### src/rtl/axi_slave_default_if.sv
// AXI bus bundle shared by interconnect ports; S is the slave-side view.
interface AXI_INF #(
    parameter int unsigned ID_WIDTH   = 4,
    parameter int unsigned DATA_WIDTH = 32,
    parameter int unsigned ADDR_WIDTH = 32
);
    logic [ID_WIDTH-1:0]     WR_ADDR_ID;
    logic [ADDR_WIDTH-1:0]   WR_ADDR;
    logic [7:0]              WR_ADDR_LEN;
    logic [1:0]              WR_ADDR_BURST;
    logic                    WR_ADDR_VALID;
    logic                    WR_ADDR_READY;
    logic [DATA_WIDTH-1:0]   WR_DATA;
    logic [DATA_WIDTH/8-1:0] WR_STRB;
    logic                    WR_DATA_LAST;
    logic                    WR_DATA_VALID;
    logic                    WR_DATA_READY;
    logic [ID_WIDTH-1:0]     WR_BACK_ID;
    logic [1:0]              WR_BACK_RESP;
    logic                    WR_BACK_VALID;
    logic                    WR_BACK_READY;
    logic [ID_WIDTH-1:0]     RD_ADDR_ID;
    logic [ADDR_WIDTH-1:0]   RD_ADDR;
    logic [7:0]              RD_ADDR_LEN;
    logic [1:0]              RD_ADDR_BURST;
    logic                    RD_ADDR_VALID;
    logic                    RD_ADDR_READY;
    logic [ID_WIDTH-1:0]     RD_BACK_ID;
    logic [DATA_WIDTH-1:0]   RD_DATA;
    logic [1:0]              RD_DATA_RESP;
    logic                    RD_DATA_LAST;
    logic                    RD_DATA_VALID;
    logic                    RD_DATA_READY;

    modport S (
        input  WR_ADDR_ID, WR_ADDR, WR_ADDR_LEN, WR_ADDR_BURST, WR_ADDR_VALID,
        input  WR_DATA, WR_STRB, WR_DATA_LAST, WR_DATA_VALID, WR_BACK_READY,
        input  RD_ADDR_ID, RD_ADDR, RD_ADDR_LEN, RD_ADDR_BURST, RD_ADDR_VALID, RD_DATA_READY,
        output WR_ADDR_READY, WR_DATA_READY, WR_BACK_ID, WR_BACK_RESP, WR_BACK_VALID,
        output RD_ADDR_READY, RD_BACK_ID, RD_DATA, RD_DATA_RESP, RD_DATA_LAST, RD_DATA_VALID
    );

    modport M (
        output WR_ADDR_ID, WR_ADDR, WR_ADDR_LEN, WR_ADDR_BURST, WR_ADDR_VALID,
        output WR_DATA, WR_STRB, WR_DATA_LAST, WR_DATA_VALID, WR_BACK_READY,
        output RD_ADDR_ID, RD_ADDR, RD_ADDR_LEN, RD_ADDR_BURST, RD_ADDR_VALID, RD_DATA_READY,
        input  WR_ADDR_READY, WR_DATA_READY, WR_BACK_ID, WR_BACK_RESP, WR_BACK_VALID,
        input  RD_ADDR_READY, RD_BACK_ID, RD_DATA, RD_DATA_RESP, RD_DATA_LAST, RD_DATA_VALID
    );
endinterface

### src/rtl/axi_slave_default.sv
// Default responder for an unconnected AXI slave port: accepts every burst and
// answers with a fixed error code; write and read sides are independent FSMs.
module axi_slave_default #(
    parameter int unsigned ID_WIDTH   = 4,
    parameter int unsigned DATA_WIDTH = 32,
    parameter logic [1:0]  RESP_CODE  = 2'b11,
    parameter logic [31:0] FILL_DATA  = 32'hDEAD_BEEF
) (
    input  logic clk,
    input  logic rst,
    AXI_INF.S    AXI_S,
    output logic proto_err
);
    localparam logic [DATA_WIDTH-1:0] FILL_WORD = DATA_WIDTH'(FILL_DATA);

    typedef enum logic [1:0] {W_IDLE, W_DATA, W_RESP} w_state_t;
    typedef enum logic       {R_IDLE, R_DATA}         r_state_t;

    w_state_t            w_state;
    r_state_t            r_state;
    logic [ID_WIDTH-1:0] wid;
    logic [7:0]          wlen;
    logic [7:0]          wcnt;
    logic [ID_WIDTH-1:0] rid;
    logic [7:0]          rlen;
    logic [7:0]          rcnt;
    logic                w_final;

    logic unused_inputs;
    assign unused_inputs = ^{AXI_S.WR_ADDR, AXI_S.WR_ADDR_BURST, AXI_S.WR_DATA,
                             AXI_S.WR_STRB, AXI_S.RD_ADDR, AXI_S.RD_ADDR_BURST};

    always_comb begin
        w_final = (wcnt == wlen);
    end

    // Write side: the burst ends on the beat count; WR_DATA_LAST is only audited.
    always_ff @(posedge clk or posedge rst) begin
        if (rst) begin
            w_state             <= W_IDLE;
            wid                 <= '0;
            wlen                <= '0;
            wcnt                <= '0;
            proto_err           <= 1'b0;
            AXI_S.WR_ADDR_READY <= 1'b0;
            AXI_S.WR_DATA_READY <= 1'b0;
            AXI_S.WR_BACK_ID    <= '0;
            AXI_S.WR_BACK_RESP  <= '0;
            AXI_S.WR_BACK_VALID <= 1'b0;
        end else begin
            case (w_state)
                W_IDLE: begin
                    AXI_S.WR_ADDR_READY <= 1'b1;
                    if (AXI_S.WR_ADDR_VALID && AXI_S.WR_ADDR_READY) begin
                        wid                 <= AXI_S.WR_ADDR_ID;
                        wlen                <= AXI_S.WR_ADDR_LEN;
                        wcnt                <= '0;
                        AXI_S.WR_ADDR_READY <= 1'b0;
                        AXI_S.WR_DATA_READY <= 1'b1;
                        w_state             <= W_DATA;
                    end
                end
                W_DATA: begin
                    if (AXI_S.WR_DATA_VALID && AXI_S.WR_DATA_READY) begin
                        if (AXI_S.WR_DATA_LAST != w_final)
                            proto_err <= 1'b1;
                        if (w_final) begin
                            AXI_S.WR_DATA_READY <= 1'b0;
                            AXI_S.WR_BACK_VALID <= 1'b1;
                            AXI_S.WR_BACK_ID    <= wid;
                            AXI_S.WR_BACK_RESP  <= RESP_CODE;
                            w_state             <= W_RESP;
                        end else begin
                            wcnt <= wcnt + 8'd1;
                        end
                    end
                end
                W_RESP: begin
                    if (AXI_S.WR_BACK_VALID && AXI_S.WR_BACK_READY) begin
                        AXI_S.WR_BACK_VALID <= 1'b0;
                        AXI_S.WR_ADDR_READY <= 1'b1;
                        w_state             <= W_IDLE;
                    end
                end
                default: w_state <= W_IDLE;
            endcase
        end
    end

    // Read side: LAST is precomputed for the next beat so it is registered with the data.
    always_ff @(posedge clk or posedge rst) begin
        if (rst) begin
            r_state             <= R_IDLE;
            rid                 <= '0;
            rlen                <= '0;
            rcnt                <= '0;
            AXI_S.RD_ADDR_READY <= 1'b0;
            AXI_S.RD_BACK_ID    <= '0;
            AXI_S.RD_DATA       <= '0;
            AXI_S.RD_DATA_RESP  <= '0;
            AXI_S.RD_DATA_LAST  <= 1'b0;
            AXI_S.RD_DATA_VALID <= 1'b0;
        end else begin
            case (r_state)
                R_IDLE: begin
                    AXI_S.RD_ADDR_READY <= 1'b1;
                    if (AXI_S.RD_ADDR_VALID && AXI_S.RD_ADDR_READY) begin
                        rid                 <= AXI_S.RD_ADDR_ID;
                        rlen                <= AXI_S.RD_ADDR_LEN;
                        rcnt                <= '0;
                        AXI_S.RD_ADDR_READY <= 1'b0;
                        AXI_S.RD_DATA_VALID <= 1'b1;
                        AXI_S.RD_BACK_ID    <= AXI_S.RD_ADDR_ID;
                        AXI_S.RD_DATA       <= FILL_WORD;
                        AXI_S.RD_DATA_RESP  <= RESP_CODE;
                        AXI_S.RD_DATA_LAST  <= (AXI_S.RD_ADDR_LEN == 8'd0);
                        r_state             <= R_DATA;
                    end
                end
                R_DATA: begin
                    AXI_S.RD_BACK_ID <= rid;
                    if (AXI_S.RD_DATA_VALID && AXI_S.RD_DATA_READY) begin
                        if (AXI_S.RD_DATA_LAST) begin
                            AXI_S.RD_DATA_VALID <= 1'b0;
                            AXI_S.RD_DATA_LAST  <= 1'b0;
                            AXI_S.RD_ADDR_READY <= 1'b1;
                            r_state             <= R_IDLE;
                        end else begin
                            rcnt               <= rcnt + 8'd1;
                            AXI_S.RD_DATA_LAST <= ((rcnt + 8'd1) == rlen);
                        end
                    end
                end
                default: r_state <= R_IDLE;
            endcase
        end
    end
endmodule

### src/flat_wrapper.sv
// flat-port wrapper written by rule: the top's interface ports become plain ports
module axi_slave_default_flat 
#(
    parameter int unsigned ID_WIDTH   = 4,
    parameter int unsigned DATA_WIDTH = 32,
    parameter logic [1:0]  RESP_CODE  = 2'b11,
    parameter logic [31:0] FILL_DATA  = 32'hDEAD_BEEF
)
  (clk, rst, proto_err, AXI_S_WR_ADDR_ID, AXI_S_WR_ADDR, AXI_S_WR_ADDR_LEN, AXI_S_WR_ADDR_BURST, AXI_S_WR_ADDR_VALID, AXI_S_WR_DATA, AXI_S_WR_STRB, AXI_S_WR_DATA_LAST, AXI_S_WR_DATA_VALID, AXI_S_WR_BACK_READY, AXI_S_RD_ADDR_ID, AXI_S_RD_ADDR, AXI_S_RD_ADDR_LEN, AXI_S_RD_ADDR_BURST, AXI_S_RD_ADDR_VALID, AXI_S_RD_DATA_READY, AXI_S_WR_ADDR_READY, AXI_S_WR_DATA_READY, AXI_S_WR_BACK_ID, AXI_S_WR_BACK_RESP, AXI_S_WR_BACK_VALID, AXI_S_RD_ADDR_READY, AXI_S_RD_BACK_ID, AXI_S_RD_DATA, AXI_S_RD_DATA_RESP, AXI_S_RD_DATA_LAST, AXI_S_RD_DATA_VALID);
  AXI_INF #(.ID_WIDTH(ID_WIDTH), .DATA_WIDTH(DATA_WIDTH)) AXI_S_i ();
  input  logic clk;
  input  logic rst;
  output logic proto_err;
  input wire logic [$bits(AXI_S_i.WR_ADDR_ID)-1:0] AXI_S_WR_ADDR_ID;
  input wire logic [$bits(AXI_S_i.WR_ADDR)-1:0] AXI_S_WR_ADDR;
  input wire logic [$bits(AXI_S_i.WR_ADDR_LEN)-1:0] AXI_S_WR_ADDR_LEN;
  input wire logic [$bits(AXI_S_i.WR_ADDR_BURST)-1:0] AXI_S_WR_ADDR_BURST;
  input wire logic [$bits(AXI_S_i.WR_ADDR_VALID)-1:0] AXI_S_WR_ADDR_VALID;
  input wire logic [$bits(AXI_S_i.WR_DATA)-1:0] AXI_S_WR_DATA;
  input wire logic [$bits(AXI_S_i.WR_STRB)-1:0] AXI_S_WR_STRB;
  input wire logic [$bits(AXI_S_i.WR_DATA_LAST)-1:0] AXI_S_WR_DATA_LAST;
  input wire logic [$bits(AXI_S_i.WR_DATA_VALID)-1:0] AXI_S_WR_DATA_VALID;
  input wire logic [$bits(AXI_S_i.WR_BACK_READY)-1:0] AXI_S_WR_BACK_READY;
  input wire logic [$bits(AXI_S_i.RD_ADDR_ID)-1:0] AXI_S_RD_ADDR_ID;
  input wire logic [$bits(AXI_S_i.RD_ADDR)-1:0] AXI_S_RD_ADDR;
  input wire logic [$bits(AXI_S_i.RD_ADDR_LEN)-1:0] AXI_S_RD_ADDR_LEN;
  input wire logic [$bits(AXI_S_i.RD_ADDR_BURST)-1:0] AXI_S_RD_ADDR_BURST;
  input wire logic [$bits(AXI_S_i.RD_ADDR_VALID)-1:0] AXI_S_RD_ADDR_VALID;
  input wire logic [$bits(AXI_S_i.RD_DATA_READY)-1:0] AXI_S_RD_DATA_READY;
  output wire logic [$bits(AXI_S_i.WR_ADDR_READY)-1:0] AXI_S_WR_ADDR_READY;
  output wire logic [$bits(AXI_S_i.WR_DATA_READY)-1:0] AXI_S_WR_DATA_READY;
  output wire logic [$bits(AXI_S_i.WR_BACK_ID)-1:0] AXI_S_WR_BACK_ID;
  output wire logic [$bits(AXI_S_i.WR_BACK_RESP)-1:0] AXI_S_WR_BACK_RESP;
  output wire logic [$bits(AXI_S_i.WR_BACK_VALID)-1:0] AXI_S_WR_BACK_VALID;
  output wire logic [$bits(AXI_S_i.RD_ADDR_READY)-1:0] AXI_S_RD_ADDR_READY;
  output wire logic [$bits(AXI_S_i.RD_BACK_ID)-1:0] AXI_S_RD_BACK_ID;
  output wire logic [$bits(AXI_S_i.RD_DATA)-1:0] AXI_S_RD_DATA;
  output wire logic [$bits(AXI_S_i.RD_DATA_RESP)-1:0] AXI_S_RD_DATA_RESP;
  output wire logic [$bits(AXI_S_i.RD_DATA_LAST)-1:0] AXI_S_RD_DATA_LAST;
  output wire logic [$bits(AXI_S_i.RD_DATA_VALID)-1:0] AXI_S_RD_DATA_VALID;
  assign AXI_S_i.WR_ADDR_ID = AXI_S_WR_ADDR_ID;
  assign AXI_S_i.WR_ADDR = AXI_S_WR_ADDR;
  assign AXI_S_i.WR_ADDR_LEN = AXI_S_WR_ADDR_LEN;
  assign AXI_S_i.WR_ADDR_BURST = AXI_S_WR_ADDR_BURST;
  assign AXI_S_i.WR_ADDR_VALID = AXI_S_WR_ADDR_VALID;
  assign AXI_S_i.WR_DATA = AXI_S_WR_DATA;
  assign AXI_S_i.WR_STRB = AXI_S_WR_STRB;
  assign AXI_S_i.WR_DATA_LAST = AXI_S_WR_DATA_LAST;
  assign AXI_S_i.WR_DATA_VALID = AXI_S_WR_DATA_VALID;
  assign AXI_S_i.WR_BACK_READY = AXI_S_WR_BACK_READY;
  assign AXI_S_i.RD_ADDR_ID = AXI_S_RD_ADDR_ID;
  assign AXI_S_i.RD_ADDR = AXI_S_RD_ADDR;
  assign AXI_S_i.RD_ADDR_LEN = AXI_S_RD_ADDR_LEN;
  assign AXI_S_i.RD_ADDR_BURST = AXI_S_RD_ADDR_BURST;
  assign AXI_S_i.RD_ADDR_VALID = AXI_S_RD_ADDR_VALID;
  assign AXI_S_i.RD_DATA_READY = AXI_S_RD_DATA_READY;
  assign AXI_S_WR_ADDR_READY = AXI_S_i.WR_ADDR_READY;
  assign AXI_S_WR_DATA_READY = AXI_S_i.WR_DATA_READY;
  assign AXI_S_WR_BACK_ID = AXI_S_i.WR_BACK_ID;
  assign AXI_S_WR_BACK_RESP = AXI_S_i.WR_BACK_RESP;
  assign AXI_S_WR_BACK_VALID = AXI_S_i.WR_BACK_VALID;
  assign AXI_S_RD_ADDR_READY = AXI_S_i.RD_ADDR_READY;
  assign AXI_S_RD_BACK_ID = AXI_S_i.RD_BACK_ID;
  assign AXI_S_RD_DATA = AXI_S_i.RD_DATA;
  assign AXI_S_RD_DATA_RESP = AXI_S_i.RD_DATA_RESP;
  assign AXI_S_RD_DATA_LAST = AXI_S_i.RD_DATA_LAST;
  assign AXI_S_RD_DATA_VALID = AXI_S_i.RD_DATA_VALID;
  axi_slave_default #(.ID_WIDTH(ID_WIDTH), .DATA_WIDTH(DATA_WIDTH), .RESP_CODE(RESP_CODE), .FILL_DATA(FILL_DATA)) u_core (.clk(clk), .rst(rst), .AXI_S(AXI_S_i), .proto_err(proto_err));
endmodule
### config.mk
export PLATFORM = asap7
export DESIGN_NAME = axi_slave_default_flat
export DESIGN_NICKNAME = d
export VERILOG_FILES = /design/src/rtl/axi_slave_default_if.sv /design/src/rtl/axi_slave_default.sv /design/src/flat_wrapper.sv
export SDC_FILE = /design/constraint.sdc
export NUM_CORES = 1
export LEC_CHECK = 0
export ABC_AREA = 1
export BUFFER_PORTS_ARGS = -buffer_cell BUFx4_ASAP7_75t_R
export CAP_MARGIN = 20
export CORE_MARGIN = 1
export CORE_UTILIZATION = 49
export CORNER = BC
export DETAILED_ROUTE_END_ITERATION = 8
export GPL_TIMING_DRIVEN = 0
export PLACE_DENSITY_LB_ADDON = 0.3
export SLEW_MARGIN = 20
export SYNTH_ARGS = -nofsm -noshare
export SYNTH_HDL_FRONTEND = slang
export SYNTH_SLANG_ARGS = --single-unit
### constraint.sdc
# times in ps, capacitances in fF
create_clock -name clk -period 240 [get_ports clk]
set_input_delay 12 -clock clk [delete_from_list [all_inputs] [get_ports clk]]
set_output_delay 12 -clock clk [all_outputs]
set_load 2 [all_outputs]
==> impl_metrics.json, run 1 <==
{
  "syn_inst": 380,
  "wl_m3_um": 505,
  "grt_start_max_net_pins": 34,
  "tns_ps": 0,
  "slew-limit-headroom": 0.650,
  "p_leak_nw": 38.8,
  "dr.pass1.iters": 3,
  "period_minus_slack_ps": 216,
  "max_cap_violations": 0,
  "synth_top_area_share": 0.439,
  "gp_congestion": 0.513,
  "finalPower_mw": 2.12,
  "overflow": 0,
  "avgViaCountPerCell": 5.82,
  "start_util": 0.508,
  "crit_fanout": 8,
  "htree_num_levels": 3,
  "post-synth-top-area-cell": "DFFASRHQNx1",
  "drc_errors": 0,
  "cts.clk_slew.worst_paths_ps": 22,
  "die_area_um2": 151,
  "drt-m2-wl_um": 362,
  "grt_pass1_vias": 3778,
  "rows": 37,
  "cts_buffers": 9,
  "worstPathArrival_ps": 246,
  "die_h_um": 12.3,
  "die_w_um": 12.3,
  "timing.fmax_ghz": 4.64,
  "drt-total-wl_mm": 1.01,
  "worstSetupPathType": "reg -> reg",
  "pin_count": 187,
  "cts_root_buffer": "BUFx2",
  "hold_path.class": "in -> reg",
  "fin_nets": 718,
  "period_share": 0.898,
  "drt-initial-drc-count": 98,
  "cts_tree": "built",
  "grt_pass1_wl_mm": 1.69,
  "dp_hpwl_um": 746,
  "power_density_mw_per_mm2": 30300,
  "num_antenna_cells": 0,
  "drv_slew": 0,
  "vdd_ir_drop_max_uv": 13300,
  "cts_sinks": 60,
  "num_vias": 3841,
  "status": "completed",
  "port_buffers": 74,
  "start_kind": "flip-flop",
  "yosysSeqAreaShare": 0.439,
  "yosys_warnings": 1,
  "clock_skew_ps": 3.56,
  "synth.cell_area_um2": 51.8,
  "synth.area.top_cells": "DFFASRHQNx1 44%, NOR2x1 8.3%, AO21x1 6.9%",
  "endpoint_kind": "flip-flop",
  "synth.avg_cell_area_um2": 0.136,
  "core_area_um2": 102,
  "ys_types": 34,
  "ctsResizeCount": 0,
  "clk_latency_ps": 45,
  "clockBufferDepth": 2,
  "wire_per_inst_um": 1.52,
  "worstPathRequired_ps": 270,
  "grt_use_total": 0.0853,
  "drive_above_1_share": 0.398,
  "syn_to_final_growth_pct": 35.1,
  "multi_input_area_um2": 22.7,
  "rsz0062_at_grt": "no",
  "wl_m4_um": 90,
  "finalSetupViolations": 0,
  "n_fill_cell": 533,
  "synth_seq_cells": 60,
  "ff_latch_area_um2": 22.7,
  "tightest_slew_ps": 112,
  "postRouteAntennaNets": 0,
  "finalHoldViolCount": 0
}
## cells by family (layout without fill, tap and decap cells)
family          after synthesis  in the layout  synth area share
xor+xnor                     17             17            0.0529
compound gates               83             83             0.166
simple gates                114            114             0.220
other cells                   2             68           0.00169
flops                        60             60             0.439
buf+inv                     104            244             0.120
## final cells by class
type | instances | area share
sequential | 60 | 0.325
buffer | 44 | 0.0502
clock buffer | 15 | 0.0231
inverter | 60 | 0.0390
multi-input combinational | 214 | 0.325
tap | 74 | 0.0308
tie | 68 | 0.0425
timing repair buffer | 125 | 0.165
## metal layers
metal  GRT usage  share of wire
M2         0.180           0.36
M3         0.180           0.50
M4        0.0253          0.089
M5        0.0327          0.048
M6             0              0
M7             0              0
## critical path: stages, from the launching register on
cell	delay, ps
DFFASRHQNx1	59
INVx1	29
NAND2x1	23
INVx1	23
AND2x2	24
NOR2x1	19
AO32x1	22
## flip-flops by register name (all words and copies together) (netlist names)
signal                      cells
u_core.AXI_S.RD_DATA_LAST       1
u_core.rlen                     8
u_core.AXI_S.RD_BACK_ID         4
u_core.proto_err                1
u_core.wcnt                     8
u_core.rcnt                     8
u_core.AXI_S.WR_BACK_ID         4
u_core.AXI_S.RD_ADDR_READY      1
u_core.AXI_S.WR_BACK_RESP       1
u_core.AXI_S.RD_DATA_RESP       1
u_core.AXI_S.WR_BACK_VALID      1
u_core.w_state                  2
u_core.wlen                     8
u_core.rid                      4
u_core.AXI_S.RD_DATA_VALID      1
u_core.r_state                  1
u_core.AXI_S.WR_DATA_READY      1
u_core.wid                      4
u_core.AXI_S.WR_ADDR_READY      1
## cells in the mapped netlist
cell type and n:
DFFASRHQNx1 60, INVx1 57, NOR2x1 49, AO21x1 41, BUFx2 39, OAI21x1 20
NAND2x1 18, XOR2x2 15, AND2x2 13, AO32x1 7, AND3x1 6, OR4x1 6
AOI21x1 5, AO221x1 4, NAND2x2 4, NAND3x1 4, NOR2x2 4, NOR3x1 4
OA21x2 4, BUFx6f 3, BUFx4f 2, INVx2 2, OR5x1 2, AND4x1 1
AOI22x1 1, INVx5 1, NAND3x2 1, OA211x2 1, OR2x2 1, OR4x2 1
TIEHIx1 1, TIELOx1 1, XNOR2x2 1, XOR2x1 1
## power breakdown
| group | switching [mW] | internal [mW] | leakage, nW |
|---|---|---|---|
| Clock | 0.130 | 0.153 | 1.24 |
| Sequential | 0.119 | 0.537 | 6.76 |
| Combinational | 0.568 | 0.616 | 30.8 |
| Total | 0.817 | 1.31 | 38.8 |
## stage by stage
| step | std cells | worst slack [ps] | hold WS (ps) | instance area [um2] | util |
|---|---|---|---|---|---|
| final | 660 | 24.4 | 3.30 | 70.0 | 0.686 |
| after global placement | 594 | 31.2 | 32.3 | 64.4 | 0.631 |
| after global routing | 660 | 17.8 | 0.325 | 70.0 | 0.686 |
| after floorplan | 446 | 45.9 | 14.9 | 54.7 | - |
| after CTS | 659 | 26.1 | 0.240 | 69.9 | 0.686 |
| after detailed placement | 595 | 30.8 | 32.5 | 64.7 | 0.635 |
## cell usage in the layout, fill, tap and decap left out, types with 2 or more instances in the layout
cell type    netlist  final
AND2x2            13     13
AND3x1             6      6
AO21x1            41     41
AO221x1            4      4
AO32x1             7      7
AOI21x1            5      5
BUFx12             0      2
BUFx2             39    100
BUFx4              0     74
BUFx4f             2      2
BUFx6f             3      3
BUFx8              0      2
DFFASRHQNx1       60     60
INVx1             57     56
INVx2              2      3
NAND2x1           18     18
NAND2x2            4      4
NAND3x1            4      4
NOR2x1            49     49
NOR2x2             4      4
NOR3x1             4      4
OA21x2             4      4
OAI21x1           20     20
OR4x1              6      6
OR5x1              2      2
TIEHIx1            1     60
TIELOx1            1      8
XOR2x2            15     15
## repair_timing
action | CTS | global route
hold buffers | 49 | 1
setup endpoints to repair | 0 | 0
setup buffers | 0 | 0
endpoints found under the hold margin | 62 | 1
## worst paths after layout
| path | cells past startpoint | to | slack [ps] | from |
|---|---|---|---|---|
| max | 6 | u_core.rcnt[5] | 24 | u_core.r_state |
| min in group asynchronous | 3 | u_core.rcnt[4] | 7 | rst |
| min | 4 | u_core.AXI_S.WR_BACK_VALID | 3 | AXI_S_WR_DATA_VALID |
| max in group asynchronous | 4 | u_core.wid[3] | 170 | rst |
| max reg2reg | 6 | u_core.rcnt[5] | 24 | u_core.r_state |
| min reg2reg | 1 | u_core.AXI_S.RD_ADDR_READY | 38 | u_core.AXI_S.RD_ADDR_READY |
Power figures use the tool's default switching activity.
==> run 2, diff against run 1 <==
--- a/config.mk
+++ b/config.mk
@@ -13,7 +13,7 @@
 export CORNER = BC
 export DETAILED_ROUTE_END_ITERATION = 8
 export GPL_TIMING_DRIVEN = 0
-export PLACE_DENSITY_LB_ADDON = 0.3
+export PLACE_DENSITY = 0.83
 export SLEW_MARGIN = 20
 export SYNTH_ARGS = -nofsm -noshare
 export SYNTH_HDL_FRONTEND = slang
==> impl_metrics.json, run 2 (synthesis results as in run 1) <==
{
  "p_leak_nw": 39.0,
  "fin_ws_ps": 21.4,
  "postRouteAntennaNets": 0,
  "finalHoldViolCount": 0,
  "fin_util": 0.688,
  "drive_above_1_share": 0.399,
  "core_area_um2": 102,
  "cts_tree": "built",
  "cts.clk_slew.worst_paths_ps": 23,
  "pin_count": 187,
  "finalSetupViolations": 0,
  "grt_pass1_wl_mm": 1.67,
  "drt-m2-wl_um": 365,
  "drc_errors": 0,
  "grt_pass1_vias": 3759,
  "start_util": 0.508,
  "final_common_cell": "BUFx2",
  "drv_slew": 0,
  "wl_m3_um": 510,
  "cp_cell_sequence": "INVx1, NAND2x1, INVx1, AND2x2, NOR2x1, AO32x1",
  "fin_nets": 719,
  "status": "completed",
  "endpoint_kind": "flip-flop",
  "rsz0062_at_grt": "no",
  "multi_input_area_um2": 22.7,
  "cts_root_buffer": "BUFx2",
  "layout_common_cells": "99 x BUFx2, 74 x BUFx4, 60 x DFFASRHQNx1, 60 x TIEHIx1, 56 x INVx1",
  "grt_start_max_net_pins": 33,
  "n_fill_cell": 502,
  "tightest_slew_ps": 109,
  "grt_use_total": 0.0835,
  "die_h_um": 12.3,
  "worstPathRequired_ps": 271,
  "clock_skew_ps": 3.48,
  "worstSetupPathType": "reg -> reg",
  "rows": 37,
  "die_area_um2": 151,
  "dr.pass1.iters": 3,
  "num_antenna_cells": 0,
  "worstPathArrival_ps": 250,
  "crit_fanout": 8,
  "tns_ps": 0,
  "htree_num_levels": 3,
  "cts_hold_buf": 50,
  "wire_per_inst_um": 1.51,
  "cts_sinks": 60,
  "cp-startpoint": "u_core.r_state",
  "syn_to_final_growth_pct": 35.4,
  "clk_latency_ps": 45,
  "reg2reg_from": "u_core.r_state",
  "slowest_delay_ps": 59,
  "drt-initial-drc-count": 101,
  "max_cap_violations": 0,
  "ctsResizeCount": 0,
  "vdd_ir_drop_max_uv": 15500,
  "die_w_um": 12.3,
  "period_minus_slack_ps": 219,
  "port_buffers": 74,
  "cts_buffers": 9,
  "start_kind": "flip-flop",
  "ff_latch_area_um2": 22.7,
  "period_share": 0.911,
  "num_vias": 3772,
  "slew-limit-headroom": 0.661,
  "cts_setup_buffers": 0,
  "overflow": 0,
  "clockBufferDepth": 2,
  "timing.fmax_ghz": 4.57,
  "crit_top_cell": "INVx1",
  "avgViaCountPerCell": 5.71,
  "pre_cts_ws_ps": 27.0,
  "wl_m4_um": 90,
  "crit_slowest_cell": "DFFASRHQNx1",
  "hold_path.class": "in -> async",
  "gp_congestion": 0.525,
  "dp_hpwl_um": 744,
  "drt-total-wl_um": 995,
  "power_density_mw_per_mm2": 30500
}
run 2: critical path, delay by kind of cell (launching register included):
kind	cells	cell delay, ps
AND/OR/NAND/NOR	3	68
flip-flops	1	59
buffers and inverters	2	52
AO/OA/AOI/OAI	1	22
run 2: power breakdown:
group / total (mW) / switching [mW] / internal [mW]
registers: 0.658 / 0.121 / 0.537
logic: 1.18 / 0.565 / 0.617
clock network: 0.298 / 0.141 / 0.157
total: 2.14 / 0.828 / 1.31
run 2: stage by stage:
stage	power [mW]	hold WS [ps]	instances	area [um2]
2_1_floorplan	1.53	14.9	446	54.7
3_3_place_gp	1.82	32.4	594	64.4
3_5_place_dp	1.84	32.4	595	64.7
4_1_cts	2.15	0.803	660	70.1
5_1_grt	2.22	1.20	661	70.1
6_report	2.14	1.25	661	70.1
run 2: path summary, 6_finish.rpt:
kind	to	slack, ps	cells after the start
setup / recovery	u_core.rcnt[7]	21	6
hold / removal	u_core.AXI_S.WR_ADDR_READY	1	3
setup reg to reg	u_core.rcnt[7]	21	6
hold reg to reg	u_core.AXI_S.WR_BACK_RESP[0]	38	1
max in group asynchronous	u_core.AXI_S.WR_BACK_RESP[0]	176	4
min in group clk	u_core.wid[3]	6	4
run 2: cell type report:
class                   instances  share of cell area
clock buffers                  13              0.0218
inverters                      60              0.0389
plain buffers                  44              0.0501
well taps                      74              0.0308
multi-input cells             214               0.324
flip-flops and latches         60               0.324
repair buffers                126               0.165
clock inverters                 2             0.00229
tie cells                      68              0.0424
run 2: layer usage:
layer  vias up  share of wire  GRT usage
M1        1515              -          -
M2        2020           0.37      0.177
M3         197           0.51      0.178
M4          40          0.090     0.0327
M5           0          0.029     0.0195
M6           0              0          0
M7           -              0          0
==> run 3, diff against run 2 <==
--- a/config.mk
+++ b/config.mk
@@ -9,11 +9,12 @@
 export BUFFER_PORTS_ARGS = -buffer_cell BUFx4_ASAP7_75t_R
 export CAP_MARGIN = 20
 export CORE_MARGIN = 1
-export CORE_UTILIZATION = 49
+export CORE_UTILIZATION = 50
 export CORNER = BC
+export CTS_BUF_LIST = BUFx4_ASAP7_75t_R
 export DETAILED_ROUTE_END_ITERATION = 8
 export GPL_TIMING_DRIVEN = 0
-export PLACE_DENSITY = 0.83
+export PLACE_DENSITY = 0.84
 export SLEW_MARGIN = 20
 export SYNTH_ARGS = -nofsm -noshare
 export SYNTH_HDL_FRONTEND = slang
==> impl_metrics.json, run 3 (synthesis results as in run 1) <==
{
  "status": "completed",
  "timing.fmax_ghz": 4.64,
  "cts_buffers": 9,
  "finalHoldViolCount": 0,
  "n_fill_cell": 477,
  "slowest_delay_ps": 58,
  "power_density_mw_per_mm2": 30100,
  "layout_common_cells": "89 x BUFx2, 84 x BUFx4, 60 x DFFASRHQNx1, 60 x TIEHIx1, 56 x INVx1",
  "start_kind": "flip-flop",
  "drc_errors": 0,
  "finalNonFillerCells": 661,
  "num_antenna_cells": 0,
  "endpoint_kind": "flip-flop",
  "busiest_layer": "M2",
  "start_util": 0.513,
  "fin_area_um2": 69.8,
  "p_leak_nw": 38.6,
  "crit_slowest_cell": "DFFASRHQNx1",
  "wire_per_inst_um": 1.55,
  "drt-m2-wl_um": 368,
  "tightest_slew_ps": 109,
  "crit_family": "simple AND/OR/NAND/NOR gates",
  "die_h_um": 12.2,
  "pre_cts_ws_ps": 29.0,
  "port_buffers": 74,
  "cts.clk_slew.worst_paths_ps": 16,
  "drv_slew": 0,
  "hold_path.class": "in -> async",
  "syn_to_final_growth_pct": 34.8,
  "vdd_ir_drop_max_uv": 14400,
  "grtUsagem4": 0.0257,
  "drt-total-wl_mm": 1.03,
  "m3_usage": 0.184,
  "overflow": 0,
  "avgViaCountPerCell": 5.84,
  "finalSetupViolations": 0,
  "htree_num_levels": 3,
  "wl_m3_um": 535,
  "dpl.cell_count": 595,
  "slew-limit-headroom": 0.658,
  "rsz0062_at_grt": "no",
  "fin_util": 0.692,
  "grt_pass1_vias": 3676,
  "worstPathArrival_ps": 247,
  "clk_latency_ps": 46,
  "worstPathRequired_ps": 272,
  "die_area_um2": 148,
  "num_vias": 3858,
  "gp_congestion": 0.516,
  "finalPower_mw": 2.10,
  "postPlaceCellArea_um2": 64.7,
  "cts_setup_buffers": 0,
  "worstSetupPathType": "reg -> reg",
  "use_m2": 0.195,
  "clock_skew_ps": 3.31,
  "fin_ws_ps": 24.6,
  "cp_cell_sequence": "INVx1, NAND2x1, INVx1, AND2x2, NOR2x1, AO32x1",
  "crit_top_cell": "INVx1",
  "critPathBufInv": 2,
  "max_cap_violations": 0,
  "crit_fanout": 8,
  "period_minus_slack_ps": 215,
  "wl_m4_um": 89,
  "cts_hold_buf": 50,
  "final_common_cell": "BUFx2",
  "fin_nets": 718,
  "dp_hpwl_um": 769,
  "cts_tree": "built",
  "period_share": 0.897,
  "dr.pass1.iters": 4,
  "core_area_um2": 101,
  "drive_above_1_share": 0.399,
  "cts_sinks": 60,
  "clockBufferDepth": 2,
  "rows": 37,
  "finalHoldWorstSlack_ps": 2.92,
  "ctsResizeCount": 0,
  "cts_root_buffer": "BUFx4",
  "tns_ps": 0,
  "pin_count": 187,
  "die_w_um": 12.2,
  "drt-initial-drc-count": 104,
  "grt_start_max_net_pins": 34,
  "grt_use_total": 0.0881,
  "postRouteAntennaNets": 0,
  "grt_pass1_wl_mm": 1.72
}
[run 3: path summary, 6_finish.rpt]
| kind | from | endpoint | slack [ps] | depth (start not counted) |
|---|---|---|---|---|
| hold reg to reg | u_core.AXI_S.WR_BACK_RESP[0] | u_core.AXI_S.WR_BACK_RESP[0] | 38 | 1 |
| min in group clk | AXI_S_WR_DATA_VALID | u_core.AXI_S.WR_BACK_VALID | 4 | 4 |
| hold / removal | rst | u_core.AXI_S.RD_BACK_ID[2] | 3 | 3 |
| max in group asynchronous | rst | u_core.wcnt[5] | 176 | 4 |
| setup / recovery | u_core.r_state | u_core.rcnt[2] | 25 | 6 |
| setup reg to reg | u_core.r_state | u_core.rcnt[2] | 25 | 6 |
[run 3: metal layers]
| layer | up-vias | part of all wire |
|---|---|---|
| M2 | 2089 | 0.36 |
| M6 | 0 | 0 |
| M3 | 212 | 0.52 |
| M4 | 43 | 0.087 |
| M7 | - | 0 |
| M5 | 0 | 0.033 |
| M1 | 1514 | - |
[run 3: cell type report]
class / instances / area, um2 / area share
plain buffers: 44 / 3.51 / 0.0503
well taps: 74 / 2.16 / 0.0309
multi-input cells: 214 / 22.7 / 0.326
inverters: 60 / 2.73 / 0.0391
repair buffers: 125 / 11.5 / 0.165
clock inverters: 6 / 0.408 / 0.00585
flip-flops and latches: 60 / 22.7 / 0.326
tie cells: 68 / 2.97 / 0.0426
clock buffers: 10 / 1.02 / 0.0146
[run 3: worst min-delay path, delay by kind of cell]
| kind | cells | cell delay, ps |
|---|---|---|
| buf+inv | 3 | 64 |
[run 3: power by group]
part | switching, mW | internal [mW] | leakage (nW)
combinational | 0.567 | 0.616 | 30.8
sequential | 0.123 | 0.539 | 6.76
clock | 0.146 | 0.110 | 1.02
total | 0.836 | 1.27 | 38.6
